$ cat config.mk
export PLATFORM = asap7
export DESIGN_NAME = irrigacao_leitor
export DESIGN_NICKNAME = d
export VERILOG_FILES = /design/src/rtl/irrigacao_leitor.sv
export SDC_FILE = /design/constraint.sdc
export NUM_CORES = 1
export LEC_CHECK = 0
export ABC_AREA = 1
export CAP_MARGIN = 40
export CORE_ASPECT_RATIO = 0.7
export CORE_MARGIN = 2
export CORE_UTILIZATION = 40
export CORNER = BC
export DETAILED_ROUTE_END_ITERATION = 8
export DONT_BUFFER_PORTS = 1
export GPL_ROUTABILITY_DRIVEN = 0
export GPL_TIMING_DRIVEN = 0
export MAX_ROUTING_LAYER = M5
export SETUP_SLACK_MARGIN = 5.0
export SYNTH_ARGS = -nofsm -noshare
export SYNTH_HDL_FRONTEND = slang
export SYNTH_SLANG_ARGS = --single-unit
$ cat constraint.sdc
# times in ps, capacitances in fF
create_clock -name clk -period 155 [get_ports clk]
set_clock_uncertainty 10 [all_clocks]
set_input_delay 23.25 -clock clk [delete_from_list [all_inputs] [get_ports clk]]
set_output_delay 23.25 -clock clk [all_outputs]
set_load 2 [all_outputs]
$ cat src/rtl/irrigacao_leitor.sv
// irrigacao_leitor: recovers the 2-bit irrigation code from the 7 segment lines.
// Optional macro IRRIG_CHGCNT_EN adds the trocas/falhas event counters.
module irrigacao_leitor #(
    parameter int STABLE_CYCLES = 4
) (
    input  logic       clk,
    input  logic       reset,
    input  logic       A,
    input  logic       B,
    input  logic       C,
    input  logic       D,
    input  logic       E,
    input  logic       F,
    input  logic       G,
    output logic [1:0] Saida,
    output logic       valido,
    output logic       erro,
    output logic       upd
`ifdef IRRIG_CHGCNT_EN
    ,
    output logic [7:0] trocas,
    output logic [3:0] falhas
`endif
);

    localparam logic [3:0] SC = 4'(STABLE_CYCLES);

    typedef enum logic [1:0] {
        S_WAIT,
        S_LOCK,
        S_FAULT
    } state_t;

    state_t     state;
    logic [6:0] seg_q;
    logic [6:0] cand;
    logic [3:0] cnt;
    logic       acc_done;
    logic       accept;
    logic       legal;
    logic [1:0] code;

    // One-shot accept: fires once when the candidate first reaches saturation
    assign accept = (cnt == SC) && !acc_done;

    // Map the stable candidate to a code; anything else is illegal
    always_comb begin
        legal = 1'b1;
        code  = 2'd0;
        case (cand)
            7'b0000000: code = 2'd0;
            7'b1111110: code = 2'd1;
            7'b0110000: code = 2'd2;
            7'b1101101: code = 2'd3;
            default:    legal = 1'b0;
        endcase
    end

    // Register the pins, then track how long the sampled pattern has held
    always_ff @(posedge clk) begin
        if (reset) begin
            seg_q    <= '0;
            cand     <= '0;
            cnt      <= '0;
            acc_done <= 1'b0;
        end else begin
            seg_q <= {A, B, C, D, E, F, G};
            if (seg_q != cand) begin
                cand     <= seg_q;
                cnt      <= 4'd1;
                acc_done <= 1'b0;
            end else begin
                if (cnt < SC)
                    cnt <= cnt + 4'd1;
                if (accept)
                    acc_done <= 1'b1;
            end
        end
    end

    // State machine with registered outputs, advancing only on accept events
    always_ff @(posedge clk) begin
        if (reset) begin
            state  <= S_WAIT;
            Saida  <= 2'd0;
            valido <= 1'b0;
            erro   <= 1'b0;
            upd    <= 1'b0;
`ifdef IRRIG_CHGCNT_EN
            trocas <= 8'd0;
            falhas <= 4'd0;
`endif
        end else begin
            upd <= 1'b0;
            if (accept) begin
                if (legal) begin
                    // FAULT->LOCK always announces, even with the same code
                    if (state != S_LOCK || code != Saida) begin
                        Saida <= code;
                        upd   <= 1'b1;
`ifdef IRRIG_CHGCNT_EN
                        trocas <= trocas + 8'd1;
`endif
                    end
                    state  <= S_LOCK;
                    valido <= 1'b1;
                    erro   <= 1'b0;
                end else begin
`ifdef IRRIG_CHGCNT_EN
                    if (state != S_FAULT && falhas != 4'd15)
                        falhas <= falhas + 4'd1;
`endif
                    state  <= S_FAULT;
                    valido <= 1'b0;
                    erro   <= 1'b1;
                end
            end
        end
    end

endmodule

==> results.sh <==
export IMPL_period_needed_ps=165
export IMPL_hold_ws_ps=6.95
export IMPL_cp_cell_sequence="NOR2x1 > NAND2x2 > NOR2x2 > NOR2x2 > AOI21x1 > NOR2x1 > NOR2x1"
export IMPL_max_freq_mhz=6050
export IMPL_multi_input_area_sq_um=8.65
export IMPL_syn_area_sq_um=16.4
export IMPL_design_die_area_sq_um=109
export IMPL_vdd_ir_drop_worst_mv=7.30
export IMPL_drtIter0Drc=16
export IMPL_yosysWarnings=1
export IMPL_rows=19
export IMPL_power_leakage_nw=13.0
export IMPL_port_buffer_count=0
export IMPL_slew_viol_final=0
export IMPL_min_period_over_period=1.07
export IMPL_antenna_cells=0
export IMPL_wl_m2_um=106
export IMPL_grt_overflow=0
export IMPL_critPathMaxFanout=5
export IMPL_slew_limit_headroom=0.856
export IMPL_initial_core_util=0.423
export IMPL_synth_main_ff_cell="DFFHQNx1"
export IMPL_syn2layout_area_growth_pct=25.4
export IMPL_vias=959
export IMPL_placed_cell_area_sq_um=17.6
export IMPL_numCtsBuffers=3
export IMPL_async_reset_ff_frac=0
export IMPL_hpwl_um=176
export IMPL_worstSkewPairLatency_ps=37
export IMPL_synth_area_per_cell_sq_um=0.140
export IMPL_cts_tree="done"
export IMPL_drc=0
export IMPL_final_area_sq_um=20.6
export IMPL_layout_commonest_cell="BUFx2"
export IMPL_crit_required_ps=174
export IMPL_critPathLaunchType="flop"
export IMPL_cts_sinks=24
export IMPL_final_hold_viol_count=0
export IMPL_cts_htree_levels=1
export IMPL_worst_ep_arrival_time_ps=184
export IMPL_cp_buffers_inverters=0
export IMPL_synth_distinct_cells=20
export IMPL_tns_ps=-85.0
export IMPL_violations="negative setup slack"
export IMPL_wl_m4_um=17
export IMPL_worst_pin_slew_ps=46.1
export IMPL_n_fill_cell=189
export IMPL_cellPowerDensity_nw_per_um2=20400
export IMPL_m3_wirelength_um=117
export IMPL_ctsRootBufferMaster="BUFx2"
export IMPL_crit_path_frequent_cell="NOR2x1"
export IMPL_drive_gt1_frac=0.532
export IMPL_clk_path_buf_depth=2
export IMPL_reg2reg_setup_slack_ps=-10
export IMPL_routed_via_density=4.99
export IMPL_clkTransAtPathRegs_ps=32
export IMPL_yosysSeqAreaShare=0.427
export IMPL_final_cell_mix="BUFx2 (28), NOR2x1 (20), DFFHQNx1 (17)"
export IMPL_synth_seq_cells=24
export IMPL_status="complete, but fails checks"
export IMPL_hold_path_class="in2reg"
export IMPL_dieWidth_um=11.7
export IMPL_grt_usage=0.0398
export IMPL_regArea_sq_um=7.10
export IMPL_rsz0062_at_grt="true"
export IMPL_finalSetupViolCount=10
export IMPL_grt_first_pass_wirelength_um=422
export IMPL_cp_end_kind="flop"
export IMPL_crit_family="simple AND/OR/NAND/NOR gates"
export IMPL_drt_pre_antenna_iters=2
export IMPL_syn_inst=117
export IMPL_fin_nets=164
export IMPL_io_pins=14
export IMPL_grt_pass1_vias=1001
export IMPL_die_y_um=9.36
export IMPL_max_cap_violations=0
export IMPL_max_stage_delay_ps=54
export IMPL_worstSetupPathType="reg2reg"
export IMPL_totalWireLength_um=250
export IMPL_syn_nets=126
export IMPL_coreArea_sq_um=38.8
export IMPL_cp_slowest_cell="DFFHQNx2"
export IMPL_wire_per_inst_um=1.30
export IMPL_antenna_left=0
export IMPL_post_route_worst_setup_slack_ps=-10.3
export IMPL_grt_start_max_net_pins=15
routing by layer:
| layer | vias up | part of all wire | GRT usage |
|---|---|---|---|
| M1 | 430 | - | - |
| M2 | 498 | 0.42 | 0.0625 |
| M3 | 24 | 0.47 | 0.0587 |
| M4 | 7 | 0.068 | 0.0187 |
| M5 | 0 | 0.036 | 0.00913 |
| M6 | 0 | 0 | - |
| M7 | - | 0 | - |
tightest hold or removal path: stages:
cell and delay (ps):
BUFx2 11, BUFx2 23, AOI21x1 9
power breakdown:
part           total (mW)  internal (mW)  switching, mW
clock               0.107         0.0304         0.0763
combinational      0.0653         0.0389         0.0264
sequential          0.247          0.238        0.00854
stage by stage:
step,worst slack (ps),cells,utilization,power [mW]
6_report,-10.3,192,0.530,0.419
5_1_grt,-16.4,192,0.530,0.431
4_1_cts,-10.5,191,0.528,0.419
3_5_place_dp,-16.7,155,0.453,0.300
3_3_place_gp,-14.5,155,0.453,0.299
2_1_floorplan,-7.28,117,-,0.296
worst paths after layout:
path	from	endpoint	cells past startpoint
worst max-delay path	cand[6]$_SDFFE_PP0P_	Saida[0]$_SDFFE_PP0P_	7
worst min-delay path	reset	cnt[0]$_SDFFE_PP0P_	3
worst max register to register	cand[6]$_SDFFE_PP0P_	Saida[0]$_SDFFE_PP0P_	7
worst min register to register	seg_q[1]$_SDFF_PP0_	cand[1]$_SDFFE_PP0P_	1
cells in the mapped netlist, types with 2 or more instances:
library cell / instances / area, sq um
AND2x2: 9 / 0.787
AOI21x1: 4 / 0.467
NAND2x2: 3 / 0.437
NAND3x1: 2 / 0.321
NAND2x1: 10 / 0.875
OA21x2: 2 / 0.204
NOR2x2: 5 / 0.729
BUFx2: 2 / 0.146
INVx2: 4 / 0.233
AND3x1: 2 / 0.175
INVx1: 11 / 0.481
XOR2x2: 10 / 1.60
DFFHQNx1: 24 / 7.00
OAI21x1: 4 / 0.467
NOR2x1: 20 / 1.75
sequential cells by signal (all words and copies together) (netlist names):
name      flops
Saida         2
erro          1
acc_done      1
cand          7
state         1
upd           1
cnt           4
seg_q         7
cell families after synthesis:
group / after synthesis / share of synthesized area
simple gates: 54 / 0.328
buf+inv: 17 / 0.0525
xor+xnor: 10 / 0.0979
flops: 24 / 0.427
compound gates: 12 / 0.0943
final cells by class:
cell class	instances	area share
repair buffers	33	0.124
plain buffers	2	0.00709
well taps	38	0.0539
flip-flops and latches	24	0.345
inverters	15	0.0348
clock buffers	3	0.0106
multi-input cells	76	0.421
clock inverters	1	0.00355
timing repair:
| item | in CTS | in global routing |
|---|---|---|
| gates cloned | 0 | 0 |
| pin swaps | 7 | 6 |
| gates resized for setup | 4 | 0 |
| setup endpoints to repair | 9 | 10 |
| setup buffers | 9 | 1 |
| hold buffers | 23 | 0 |
| hold endpoints to repair | 20 | 0 |
Power figures use the tool's default switching activity.
